==> src/rtl/nand_seq_pkg.sv <==
// Shared types and helpers for the NAND gate stimulus/check sequencer.
// Holds the sequencer state encoding, vector range constants and the reference NAND function.
package nand_seq_pkg;

    typedef enum logic [1:0] {
        IDLE = 2'd0,
        RUN  = 2'd1,
        DONE = 2'd2
    } seq_state_t;

    localparam int         NUM_VECTORS = 16;
    localparam logic [3:0] LAST_VEC    = 4'hF;

    function automatic logic expected_nand(input logic [3:0] idx);
        return ~&idx;
    endfunction

endpackage

==> src/rtl/nand_hold_timer.sv <==
// Per-vector hold counter and vector index; strobes on the last hold cycle of each vector.
// Latency: strobe is combinational from registered hold count; index never wraps past LAST_VEC.
module nand_hold_timer
    import nand_seq_pkg::*;
#(
    parameter int HOLD_CYCLES = 4
) (
    input  logic       clk,
    input  logic       rst_n,
    input  logic       clear_i,
    input  logic       enable_i,
    output logic [3:0] index_o,
    output logic       sample_strobe_o,
    output logic       last_vec_o
);

    localparam logic [7:0] HOLD_LAST = 8'(HOLD_CYCLES - 1);

    logic [7:0] hold_q, hold_d;
    logic [3:0] index_q, index_d;

    assign sample_strobe_o = (hold_q == HOLD_LAST);
    assign last_vec_o      = (index_q == LAST_VEC);
    assign index_o         = index_q;

    always_comb begin
        hold_d  = hold_q;
        index_d = index_q;
        if (clear_i) begin
            hold_d  = 8'd0;
            index_d = 4'd0;
        end else if (enable_i) begin
            if (sample_strobe_o) begin
                hold_d = 8'd0;
                // Park on the last vector so DONE keeps presenting 1111.
                if (!last_vec_o) begin
                    index_d = index_q + 4'd1;
                end
            end else begin
                hold_d = hold_q + 8'd1;
            end
        end
    end

    always_ff @(posedge clk or negedge rst_n) begin
        if (!rst_n) begin
            hold_q  <= 8'd0;
            index_q <= 4'd0;
        end else begin
            hold_q  <= hold_d;
            index_q <= index_d;
        end
    end

endmodule

==> src/rtl/nand_stimulus_sequencer.sv <==
// Walks a,b,c,d through all 16 vectors, checks e,f,g against NAND, reports err_cnt/pass/done.
// Optional first-failure capture under macro FIRST_FAIL_CAPTURE_EN; start ignored while busy.
module nand_stimulus_sequencer
    import nand_seq_pkg::*;
#(
    parameter int HOLD_CYCLES = 4,
    parameter int ERR_W       = 6
) (
    input  logic             clk,
    input  logic             rst_n,
    input  logic             start,
    input  logic             e,
    input  logic             f,
    input  logic             g,
    output logic             a,
    output logic             b,
    output logic             c,
    output logic             d,
    output logic             busy,
    output logic             done,
    output logic             pass,
    output logic [ERR_W-1:0] err_cnt,
    output logic             fail_valid,
    output logic [3:0]       fail_vec,
    output logic [2:0]       fail_efg
);

    seq_state_t       state_q, state_d;
    logic             busy_q, busy_d, done_q, done_d, pass_q, pass_d;
    logic [ERR_W-1:0] err_q, err_d, err_sat;
    logic [ERR_W:0]   err_sum;
    logic [1:0]       mism;
    logic [3:0]       index;
    logic             strobe, last_vec, tmr_clr, tmr_en, launch, exp_x;

    nand_hold_timer #(.HOLD_CYCLES(HOLD_CYCLES)) u_timer (
        .clk            (clk),
        .rst_n          (rst_n),
        .clear_i        (tmr_clr),
        .enable_i       (tmr_en),
        .index_o        (index),
        .sample_strobe_o(strobe),
        .last_vec_o     (last_vec)
    );

    assign exp_x   = expected_nand(index);
    assign mism    = {1'b0, e ^ exp_x} + {1'b0, f ^ exp_x} + {1'b0, g ^ exp_x};
    assign err_sum = {1'b0, err_q} + (ERR_W + 1)'(mism);
    assign err_sat = err_sum[ERR_W] ? {ERR_W{1'b1}} : err_sum[ERR_W-1:0];

    always_comb begin
        state_d = state_q;
        busy_d  = busy_q;
        done_d  = done_q;
        pass_d  = pass_q;
        err_d   = err_q;
        tmr_clr = 1'b0;
        tmr_en  = 1'b0;
        launch  = 1'b0;
        case (state_q)
            IDLE, DONE: begin
                if (start) begin
                    state_d = RUN;
                    tmr_clr = 1'b1;
                    launch  = 1'b1;
                    busy_d  = 1'b1;
                    done_d  = 1'b0;
                    pass_d  = 1'b0;
                    err_d   = '0;
                end
            end
            RUN: begin
                tmr_en = 1'b1;
                if (strobe) begin
                    err_d = err_sat;
                    if (last_vec) begin
                        state_d = DONE;
                        busy_d  = 1'b0;
                        done_d  = 1'b1;
                        pass_d  = (err_sat == '0);
                    end
                end
            end
            default: state_d = IDLE;
        endcase
    end

    always_ff @(posedge clk or negedge rst_n) begin
        if (!rst_n) begin
            state_q <= IDLE;
            busy_q  <= 1'b0;
            done_q  <= 1'b0;
            pass_q  <= 1'b0;
            err_q   <= '0;
        end else begin
            state_q <= state_d;
            busy_q  <= busy_d;
            done_q  <= done_d;
            pass_q  <= pass_d;
            err_q   <= err_d;
        end
    end

    assign {a, b, c, d} = index;
    assign busy         = busy_q;
    assign done         = done_q;
    assign pass         = pass_q;
    assign err_cnt      = err_q;

`ifdef FIRST_FAIL_CAPTURE_EN
    logic       fvld_q;
    logic [3:0] fvec_q;
    logic [2:0] fefg_q;

    always_ff @(posedge clk or negedge rst_n) begin
        if (!rst_n) begin
            fvld_q <= 1'b0;
            fvec_q <= 4'd0;
            fefg_q <= 3'd0;
        end else if (launch) begin
            fvld_q <= 1'b0;
            fvec_q <= 4'd0;
            fefg_q <= 3'd0;
        end else if ((state_q == RUN) && strobe && (mism != 2'd0) && !fvld_q) begin
            fvld_q <= 1'b1;
            fvec_q <= index;
            fefg_q <= {e, f, g};
        end
    end

    assign fail_valid = fvld_q;
    assign fail_vec   = fvec_q;
    assign fail_efg   = fefg_q;
`else
    assign fail_valid = 1'b0;
    assign fail_vec   = 4'd0;
    assign fail_efg   = 3'd0;
`endif

endmodule

==> config.mk <==
export PLATFORM = asap7
export DESIGN_NAME = nand_stimulus_sequencer
export DESIGN_NICKNAME = d
export VERILOG_FILES = /design/src/rtl/nand_seq_pkg.sv /design/src/rtl/nand_hold_timer.sv /design/src/rtl/nand_stimulus_sequencer.sv
export SDC_FILE = /design/constraint.sdc
export NUM_CORES = 1
export LEC_CHECK = 0
export BUFFER_PORTS_ARGS = -buffer_cell BUFx3_ASAP7_75t_R
export CAP_MARGIN = 5
export CORE_ASPECT_RATIO = 1.1
export CORE_MARGIN = 1.2
export CORE_UTILIZATION = 40
export CORNER = WC
export CTS_BUF_LIST = BUFx8_ASAP7_75t_R
export CTS_CLUSTER_DIAMETER = 15
export DETAILED_ROUTE_END_ITERATION = 12
export GPL_TIMING_DRIVEN = 0
export HOLD_SLACK_MARGIN = 10.0
export SYNTH_ARGS = -nofsm -noshare
export SYNTH_HDL_FRONTEND = slang
export SYNTH_SLANG_ARGS = --single-unit
export TNS_END_PERCENT = 10
==> constraint.sdc <==
# times in ps, capacitances in fF
create_clock -name clk -period 750 [get_ports clk]
set_input_delay 150 -clock clk [delete_from_list [all_inputs] [get_ports clk]]
set_output_delay 150 -clock clk [all_outputs]
set_load 1 [all_outputs]
==> flow_metrics.py, run 1 <==
metrics = {
    "routing": {
        "drt-vias-per-instance": 5.648,
        "postRouteAntennaNets": 0,
        "drt_iter0_markers": 36,
        "routedWlPerCell_um": 1.480,
        "drc": 0,
        "wl_um": 370,
        "vias": 1412,
        "first_pass_iters": 3,
    },
    "worst_setup_path": {
        "crit_type": "reg -> reg",
        "required_ps": 786,
        "cp-end-kind": "register",
        "critPathArrivalTime_ps": 743,
        "start_kind": "register",
        "r2r_cells": 9,
        "cp_max_fo": 6,
    },
    "timing": {
        "finClkSkew_ps": 2.781,
        "tightest_slew_ps": 131.8,
        "hold_viol": 0,
        "fin_crit_ps": 706.8,
        "slew_viol_final": 0,
        "finalCritPeriodShare": 0.9424,
        "fmax_mhz": 1415,
        "relSlewSlack": 0.5880,
        "setup_viol": 0,
        "rsz0062_at_grt": "false",
        "setup_tns_ps": 0,
    },
    "global_route": {
        "overflow": 0,
        "grt_pass1_wl_um": 626,
        "grt_max_degree": 24,
        "grt_pass1_vias": 1364,
        "grt_usage": 0.05226,
    },
    "place": {
        "dp_hpwl_um": 290.2,
        "finalWeightedCongestion": 0.5271,
        "place_inst": 246,
        "io_buffers": 18,
    },
    "clocking": {
        "clock_sinks": 23,
        "cts_resized": 0,
        "htreeDepth": 1,
        "clk_pin_slew_ps": 24,
        "clk_path_buf_depth": 2,
        "cts_setup_buffers": 0,
        "cts_buffers": 3,
        "clockRootBuffer": "BUFx8",
        "insertion_delay_ps": 65,
        "cts_tree": "done",
        "ctsHoldBuffers": 0,
    },
    "floorplanning": {
        "dieArea_sq_um": 90.62,
        "ios": 27,
        "chipHeight_um": 9.865,
        "fp.dieW_um": 9.186,
        "core_area_sq_um": 48.81,
        "initial_core_util": 0.4152,
        "rows": 27,
    },
    "cells_and_area": {
        "utilization": 0.5173,
        "diodes": 0,
        "mostFrequentLayoutCells": "DFFASRHQNx1 (23), TIEHIx1 (23), INVx1 (19)",
        "nFillCells": 267,
        "areaGrowthSynthToFinish_pct": 24.61,
        "finalNetCount": 205,
        "stdcell_count": 250,
        "drive_above_1_share": 0.2908,
    },
    "pwr": {
        "combinationalPowerShare": 0.351,
        "power_leakage_uw": 0.2909,
        "ir_drop_uv": 755.1,
        "clkPwrFrac": 0.270,
        "p_sw_uw": 24.46,
        "seq_power_share": 0.379,
        "powerDensity_nw_per_um2": 2881,
        "internal-power_uw": 48.01,
        "p_sw_frac": 0.3362,
    },
    "yosys": {
        "ys_warn_count": 1,
        "synthesis.area_sq_um": 20.27,
        "synth_cell_type_count": 31,
        "syn_area_per_cell_sq_um": 0.1398,
        "yosysSeqAreaShare": 0.4302,
        "synth_seq_cells": 23,
        "synth_cells": 145,
    },
    "worst_hold_path": {
        "hold_depth": 1,
        "hold_class": "reg -> reg",
    },
    "outcome": {
        "outcome": "complete, no violations",
    },
    "flow_run": {
        "timing.max_cap.violations": 0,
    },
}
[sequential cells by signal, summed over array words and instances (netlist names)]
signal           cells
done                 1
busy                 1
err_cnt              6
pass                 1
u_timer.index_o      4
u_timer.hold_q       8
state_q              2
[worst paths after layout]
path | startpoint | to | slack, ps
max in group asynchronous | rst_n | u_timer.hold_q[2]$_DFFE_PN0P_ | 628
setup / recovery | u_timer.index_o[0]$_DFFE_PN0P_ | pass$_DFFE_PN0P_ | 43
setup reg to reg | u_timer.index_o[0]$_DFFE_PN0P_ | pass$_DFFE_PN0P_ | 43
hold reg to reg | busy$_DFFE_PN0P_ | busy$_DFFE_PN0P_ | 87
hold / removal | busy$_DFFE_PN0P_ | busy$_DFFE_PN0P_ | 87
min in group asynchronous | rst_n | u_timer.index_o[3]$_DFFE_PN0P_ | 94
[per-layer routing]
| layer | share of wire | routed length (um) | up-vias | global-route usage |
|---|---|---|---|---|
| M1 | - | - | 552 | - |
| M2 | 0.38 | 139 | 777 | 0.1082 |
| M3 | 0.52 | 193 | 63 | 0.1135 |
| M4 | 0.065 | 24 | 20 | 0.01317 |
| M5 | 0.035 | 13 | 0 | 0.01768 |
| M6 | 0 | 0 | 0 | 0 |
| M7 | 0 | 0 | - | 0 |
[metrics by stage]
stage	setup WS, ps	instance area [sq um]	power [uW]	hold slack, ps
after floorplan	85.07	21.53	47.04	83.35
after global placement	43.75	24.68	53.69	87.87
after detailed placement	46.77	24.68	53.81	87.28
after CTS	43.20	25.25	73.22	88.23
after global routing	24.09	25.25	75.77	91.50
final	43.18	25.25	72.76	87.32
[logic make-up after synthesis]
kind of cell,count (synthesis),synth area share
flops,23,0.4302
fa+ha+maj,2,0.02014
compound gates,34,0.1784
other cells,2,0.004317
simple gates,49,0.2353
buf+inv,30,0.09137
xor+xnor,5,0.04029
[layout make-up]
class | instances | area (sq um) | area share
timing repair buffer | 18 | 1.575 | 0.06236
clock inverter | 1 | 0.04374 | 0.001732
multi-input combinational | 90 | 9.608 | 0.3805
buffer | 12 | 1.064 | 0.04215
tie | 31 | 1.356 | 0.05370
clock buffer | 3 | 0.5249 | 0.02079
sequential | 23 | 8.719 | 0.3453
tap | 54 | 1.575 | 0.06236
inverter | 18 | 0.7873 | 0.03118
[power by group through the flow]
| stage | Clock, uW | Sequential, uW | Combinational (uW) |
|---|---|---|---|
| after floorplan | 0 | 27.7 | 19.3 |
| after global placement | 0 | 28.0 | 25.6 |
| after detailed placement | 0 | 28.1 | 25.7 |
| after CTS | 19.9 | 27.6 | 25.7 |
| after global routing | 20.9 | 27.8 | 27.1 |
| final | 19.7 | 27.6 | 25.5 |
[cell usage after synthesis, drive strengths merged]
master	number	area, sq um
AND2	8	0.6998
AND3	11	0.9623
AND4	2	0.2187
AND5	2	0.4082
AO21	12	1.050
AO22	1	0.1312
AO32	1	0.1166
AOI21	3	0.3499
AOI22	1	0.1458
BUF	12	1.064
DFFASRHQN	23	8.719
FA	2	0.4082
INV	18	0.7873
NAND2	8	0.6998
NOR2	7	0.6707
OA21	7	0.7144
OA211	2	0.2333
OAI21	5	0.5832
OAI22	2	0.2916
OR3	4	0.3499
OR4	4	0.4082
OR5	3	0.3499
TIEHI	1	0.04374
TIELO	1	0.04374
XNOR2	4	0.6561
XOR2	1	0.1604
[critical path, cell delays in order, from the launching register on]
cell and delay [ps]:
DFFASRHQNx1 119, OR4x1 83, XNOR2x2 55, FAx1 114, NAND2x1 53, FAx1 90
INVx1 24, AND4x1 46, AND5x1 61, OA21x2 32
(Power assumes the default switching activity.)
==> run 2: changes to the inputs <==
Settings changed: CORE_UTILIZATION 40 to 35, MAX_ROUTING_LAYER set to M5, SLEW_MARGIN set to 20.
==> run 2 against run 1 <==
Clock power about the same. Worst setup slack worse by 4.5 ps. Non-clock buffer count stayed put. Sequential power about the same. Register-to-register slack got worse by 5 ps. Critical endpoint unchanged. Largest cell class unchanged. Highest routed layer unchanged.
==> flow_metrics.py, run 2 (synthesis gave the netlist of run 1 again) <==
metrics = {
    "floorplanning": {
        "core_area_sq_um": 56.24,
        "rows": 29,
        "dieArea_sq_um": 100.2,
        "chipHeight_um": 10.38,
        "initial_core_util": 0.3604,
        "fp.dieW_um": 9.655,
        "ios": 27,
    },
    "clocking": {
        "cts_tree": "done",
        "clk_pin_slew_ps": 24,
        "ctsHoldBuffers": 0,
        "cts_buffers": 3,
        "cts_resized": 0,
        "clockRootBuffer": "BUFx8",
        "insertion_delay_ps": 64,
        "htreeDepth": 1,
        "clk_path_buf_depth": 2,
        "cts_setup_buffers": 0,
        "clock_sinks": 23,
    },
    "global_route": {
        "grt_pass1_vias": 1368,
        "grt_pass1_wl_um": 617,
        "grt_usage": 0.06151,
        "grt_max_degree": 24,
        "overflow": 0,
    },
    "place": {
        "place_area_sq_um": 24.80,
        "dp_hpwl_um": 281.7,
        "finalWeightedCongestion": 0.5821,
        "io_buffers": 18,
    },
    "pwr": {
        "clkPwrFrac": 0.269,
        "internal-power_uw": 48.02,
        "p_sw_frac": 0.3371,
        "power_leakage_uw": 0.2909,
        "seq_power_share": 0.379,
        "combinationalPowerShare": 0.352,
        "p_sw_uw": 24.57,
        "ir_drop_uv": 840.0,
        "powerDensity_nw_per_um2": 2873,
    },
    "worst_setup_path": {
        "start_kind": "register",
        "reg2reg_slack_ps": 39,
        "critical_path.max_stage_delay_ps": 120,
        "cp-end-kind": "register",
        "crit_buf_inv": 1,
        "path_cells": "OR4x1, XNOR2x2, FAx1, NAND2x1, FAx1, INVx1, AND4x1, AND5x1, OA21x2",
        "cp_max_fo": 6,
        "crit_type": "reg -> reg",
        "critPathArrivalTime_ps": 747,
        "required_ps": 786,
        "rr_startpoint": "u_timer.index_o[0]$_DFFE_PN0P_",
        "r2r-end": "pass$_DFFE_PN0P_",
        "critPathMostFrequentCell": "FAx1",
        "critPathTopFamily": "simple AND/OR/NAND/NOR gates",
        "crit_path_top_delay_cell": "DFFASRHQNx1",
        "r2r_cells": 9,
    },
    "timing": {
        "hold_viol": 0,
        "setup_tns_ps": 0,
        "slew_viol_final": 0,
        "finalCritPeriodShare": 0.9485,
        "relSlewSlack": 0.5911,
        "tightest_slew_ps": 130.9,
        "rsz0062_at_grt": "false",
        "fmax_mhz": 1406,
        "finClkSkew_ps": 2.668,
        "fin_crit_ps": 711.4,
        "setup_viol": 0,
    },
    "routing": {
        "first_pass_iters": 3,
        "wl_um": 362,
        "drc": 0,
        "vias": 1411,
        "routedWlPerCell_um": 1.425,
        "postRouteAntennaNets": 0,
        "drt_iter0_markers": 12,
        "drt-vias-per-instance": 5.555,
    },
    "cells_and_area": {
        "mostFrequentLayoutCells": "DFFASRHQNx1 (23), TIEHIx1 (23), INVx1 (19)",
        "finalNetCount": 205,
        "multi_input_area_sq_um": 9.608,
        "areaGrowthSynthToFinish_pct": 25.18,
        "ff_latch_area_sq_um": 8.719,
        "largest_reg_flops": 8,
        "largest-register": "u_timer.hold_q",
        "drive_above_1_share": 0.2908,
        "diodes": 0,
        "design_area_sq_um": 25.37,
        "nFillCells": 325,
    },
    "worst_hold_path": {
        "holdPathEnd": "busy$_DFFE_PN0P_",
        "hold_depth": 1,
        "worstHoldStart": "busy$_DFFE_PN0P_",
        "hold_class": "reg -> reg",
    },
    "outcome": {
        "outcome": "complete, no violations",
    },
    "flow_run": {
        "timing.max_cap.violations": 0,
    },
}
run 2: cell counts in the layout (fill, tap and decap cells not counted):
Identical to the previous run, type by type.
run 2: worst register-to-register path, stage by stage (launching register included):
cell and delay (ps):
DFFASRHQNx1 120, OR4x1 83, XNOR2x2 55, FAx1 112, NAND2x1 51, FAx1 94
INVx1 25, AND4x1 46, AND5x1 62, OA21x2 33
run 2: power by group through the flow:
stage | Combinational, uW | Sequential, uW | Clock [uW]
floorplan | 19.3 | 27.7 | 0
global placement | 25.5 | 28.0 | 0
detailed placement | 25.6 | 28.1 | 0
CTS | 25.7 | 27.6 | 20.0
global route | 27.1 | 27.9 | 20.8
finish | 25.7 | 27.6 | 19.6
run 2: per-layer routing:
layer	wire, um	up-vias	part of all wire	global-route usage
M7	0	-	0	-
M6	0	0	0	-
M5	14	0	0.039	0.01985
M4	23	18	0.064	0.01134
M3	184	55	0.51	0.09517
M2	140	787	0.39	0.1034
M1	-	551	-	-
run 2: worst max-delay path by stage:
stage	endpoint	startpoint	cells after the start	slack, ps
5_1_grt	pass$_DFFE_PN0P_	u_timer.index_o[0]$_DFFE_PN0P_	9	16
3_5_place_dp	pass$_DFFE_PN0P_	u_timer.index_o[0]$_DFFE_PN0P_	9	43
3_3_place_gp	pass$_DFFE_PN0P_	u_timer.index_o[0]$_DFFE_PN0P_	9	43
4_1_cts	pass$_DFFE_PN0P_	u_timer.index_o[0]$_DFFE_PN0P_	9	40
6_report	pass$_DFFE_PN0P_	u_timer.index_o[0]$_DFFE_PN0P_	9	39
2_1_floorplan	pass$_DFFE_PN0P_	u_timer.index_o[0]$_DFFE_PN0P_	9	85
run 2: through the flow:
step,utilization,hold slack [ps],power [uW],cells,worst slack (ps)
3_3_place_gp,0.4410,88.71,53.52,250,43.32
2_1_floorplan,-,83.35,47.04,174,85.07
3_5_place_dp,0.4410,89.72,53.70,250,42.60
6_report,0.4511,88.77,72.88,254,38.64
5_1_grt,0.4511,93.55,75.85,254,16.48
4_1_cts,0.4511,90.37,73.34,254,39.84
run 2: layout make-up:
class,instances,share of cell area
buffer,12,0.04195
clock buffer,3,0.02069
clock inverter,1,0.001724
inverter,18,0.03103
multi-input combinational,90,0.3787
sequential,23,0.3437
tap,58,0.06667
tie,31,0.05345
timing repair buffer,18,0.06207
==> run 3: changes to the inputs <==
Settings changed: CORE_ASPECT_RATIO 1.1 to unset, REMOVE_ABC_BUFFERS set to 1.
==> run 3 against run 2 <==
Routed wire length increased by 0.83%. Via count decreased by 0.85%. Register-to-register slack improved by 4 ps. Non-clock buffer count decreased by 12. Die area about the same. Global-route usage decreased by 0.20 points. Sequential share of layout area increased by 1.7 points. First-iteration DRC count increased by 83%. Sequential power about the same. Worst hold slack improved by 1.6 ps. Core utilization decreased by 1.2 points. Critical path type unchanged. Critical endpoint unchanged.
==> flow_metrics.py, run 3 (synthesis gave the netlist of run 1 again) <==
metrics = {
    "outcome": {
        "outcome": "complete, no violations",
    },
    "cells_and_area": {
        "finalNetCount": 193,
        "stdcell_count": 238,
        "largest_reg_flops": 8,
        "utilization": 0.4392,
        "design_area_sq_um": 24.20,
        "largest-register": "u_timer.hold_q",
        "areaGrowthSynthToFinish_pct": 19.43,
        "diodes": 0,
        "mostFrequentLayoutCells": "DFFASRHQNx1 (23), TIEHIx1 (23), INVx1 (18), BUFx3 (18), AO21x1 (12)",
        "drive_above_1_share": 0.2500,
    },
    "floorplanning": {
        "fp.dieW_um": 10.01,
        "dieArea_sq_um": 100.2,
        "chipHeight_um": 10.01,
        "ios": 27,
        "initial_core_util": 0.3677,
        "rows": 27,
        "core_area_sq_um": 55.11,
    },
    "timing": {
        "fmax_mhz": 1413,
        "slew_viol_final": 0,
        "rsz0062_at_grt": "false",
        "tightest_slew_ps": 151.0,
        "timing.hold.ws_ps": 90.38,
        "fin_crit_ps": 707.8,
        "setup_viol": 0,
        "finalCritPeriodShare": 0.9438,
        "finClkSkew_ps": 3.617,
        "hold_viol": 0,
        "relSlewSlack": 0.5280,
        "setup_tns_ps": 0,
    },
    "global_route": {
        "grt_max_degree": 24,
        "overflow": 0,
        "grt_pass1_vias": 1327,
        "grt_pass1_wl_um": 601,
        "grt_usage": 0.05951,
    },
    "routing": {
        "wl_um": 365,
        "drt_iter0_markers": 22,
        "drt-vias-per-instance": 5.878,
        "postRouteAntennaNets": 0,
        "drc": 0,
        "routedWlPerCell_um": 1.534,
        "first_pass_iters": 3,
        "vias": 1399,
    },
    "place": {
        "finalWeightedCongestion": 0.6024,
        "dp_hpwl_um": 275.4,
        "place_area_sq_um": 23.62,
        "place_inst": 234,
        "io_buffers": 18,
    },
    "worst_setup_path": {
        "reg2reg_slack_ps": 42,
        "cp_max_fo": 6,
        "required_ps": 789,
        "start_kind": "register",
        "cp-end-kind": "register",
        "critPathMostFrequentCell": "FAx1",
        "crit_type": "reg -> reg",
        "critPathArrivalTime_ps": 747,
        "crit_path_top_delay_cell": "DFFASRHQNx1",
        "critPathTopFamily": "simple AND/OR/NAND/NOR gates",
        "crit_buf_inv": 1,
        "critical_path.max_stage_delay_ps": 122,
        "path_cells": "OR4x1, XNOR2x2, FAx1, NAND2x1, FAx1, INVx1, AND4x1, AND5x1, OA21x2",
    },
    "clocking": {
        "cts_buffers": 3,
        "clk_pin_slew_ps": 26,
        "clockRootBuffer": "BUFx8",
        "cts_setup_buffers": 0,
        "clock_sinks": 23,
        "insertion_delay_ps": 65,
        "htreeDepth": 1,
        "cts_tree": "done",
        "ctsHoldBuffers": 0,
        "cts_resized": 0,
        "clk_path_buf_depth": 2,
    },
    "flow_run": {
        "timing.max_cap.violations": 0,
    },
    "pwr": {
        "powerDensity_nw_per_um2": 2978,
        "ir_drop_uv": 731.3,
        "power_leakage_uw": 0.2554,
    },
    "worst_hold_path": {
        "hold_class": "reg -> reg",
    },
}
run 3: cell types whose count changed in the layout (fill, tap and decap cells not counted):
| cell | delta |
|---|---|
| BUFx12f | -1 |
| BUFx2 | -11 |
| INVx1 | -1 |
| INVx2 | +1 |
run 3: cell type report:
cell class	instances	area [sq um]
tie cells	31	1.356
well taps	54	1.575
clock inverters	1	0.05832
repair buffers	18	1.575
flip-flops and latches	23	8.719
multi-input cells	90	9.608
fillers	311	30.91
inverters	18	0.7873
clock buffers	3	0.5249
run 3: stage by stage:
stage	setup WS, ps	power (uW)
CTS	34.74	72.69
detailed placement	36.93	52.58
finish	42.18	72.06
global placement	43.35	52.38
floorplan	85.07	45.97
global route	14.84	75.22
run 3: where the power goes:
part	total [uW]	switching, uW	internal [uW]
logic	24.4	12.6	11.6
clock network	20.1	9.11	10.9
registers	27.6	2.84	24.7
run 3: metal layers:
layer  vias to the layer above  GRT usage  wire, um
M1                         527          -         -
M2                         790     0.1103       153
M3                          66    0.08830       175
M4                          16    0.01055        23
M5                           0    0.01349        13
M6                           0          -         0
M7                           -          -         0
run 3: final timing paths:
path                                                       end                            from  cells past startpoint
max in group asynchronous        u_timer.hold_q[1]$_DFFE_PN0P_                           rst_n                      1
worst max register to register                pass$_DFFE_PN0P_  u_timer.index_o[0]$_DFFE_PN0P_                      9
worst min-delay path                          busy$_DFFE_PN0P_                busy$_DFFE_PN0P_                      1
min in group asynchronous       u_timer.index_o[3]$_DFFE_PN0P_                           rst_n                      1
worst max-delay path                          pass$_DFFE_PN0P_  u_timer.index_o[0]$_DFFE_PN0P_                      9
worst min register to register                busy$_DFFE_PN0P_                busy$_DFFE_PN0P_                      1
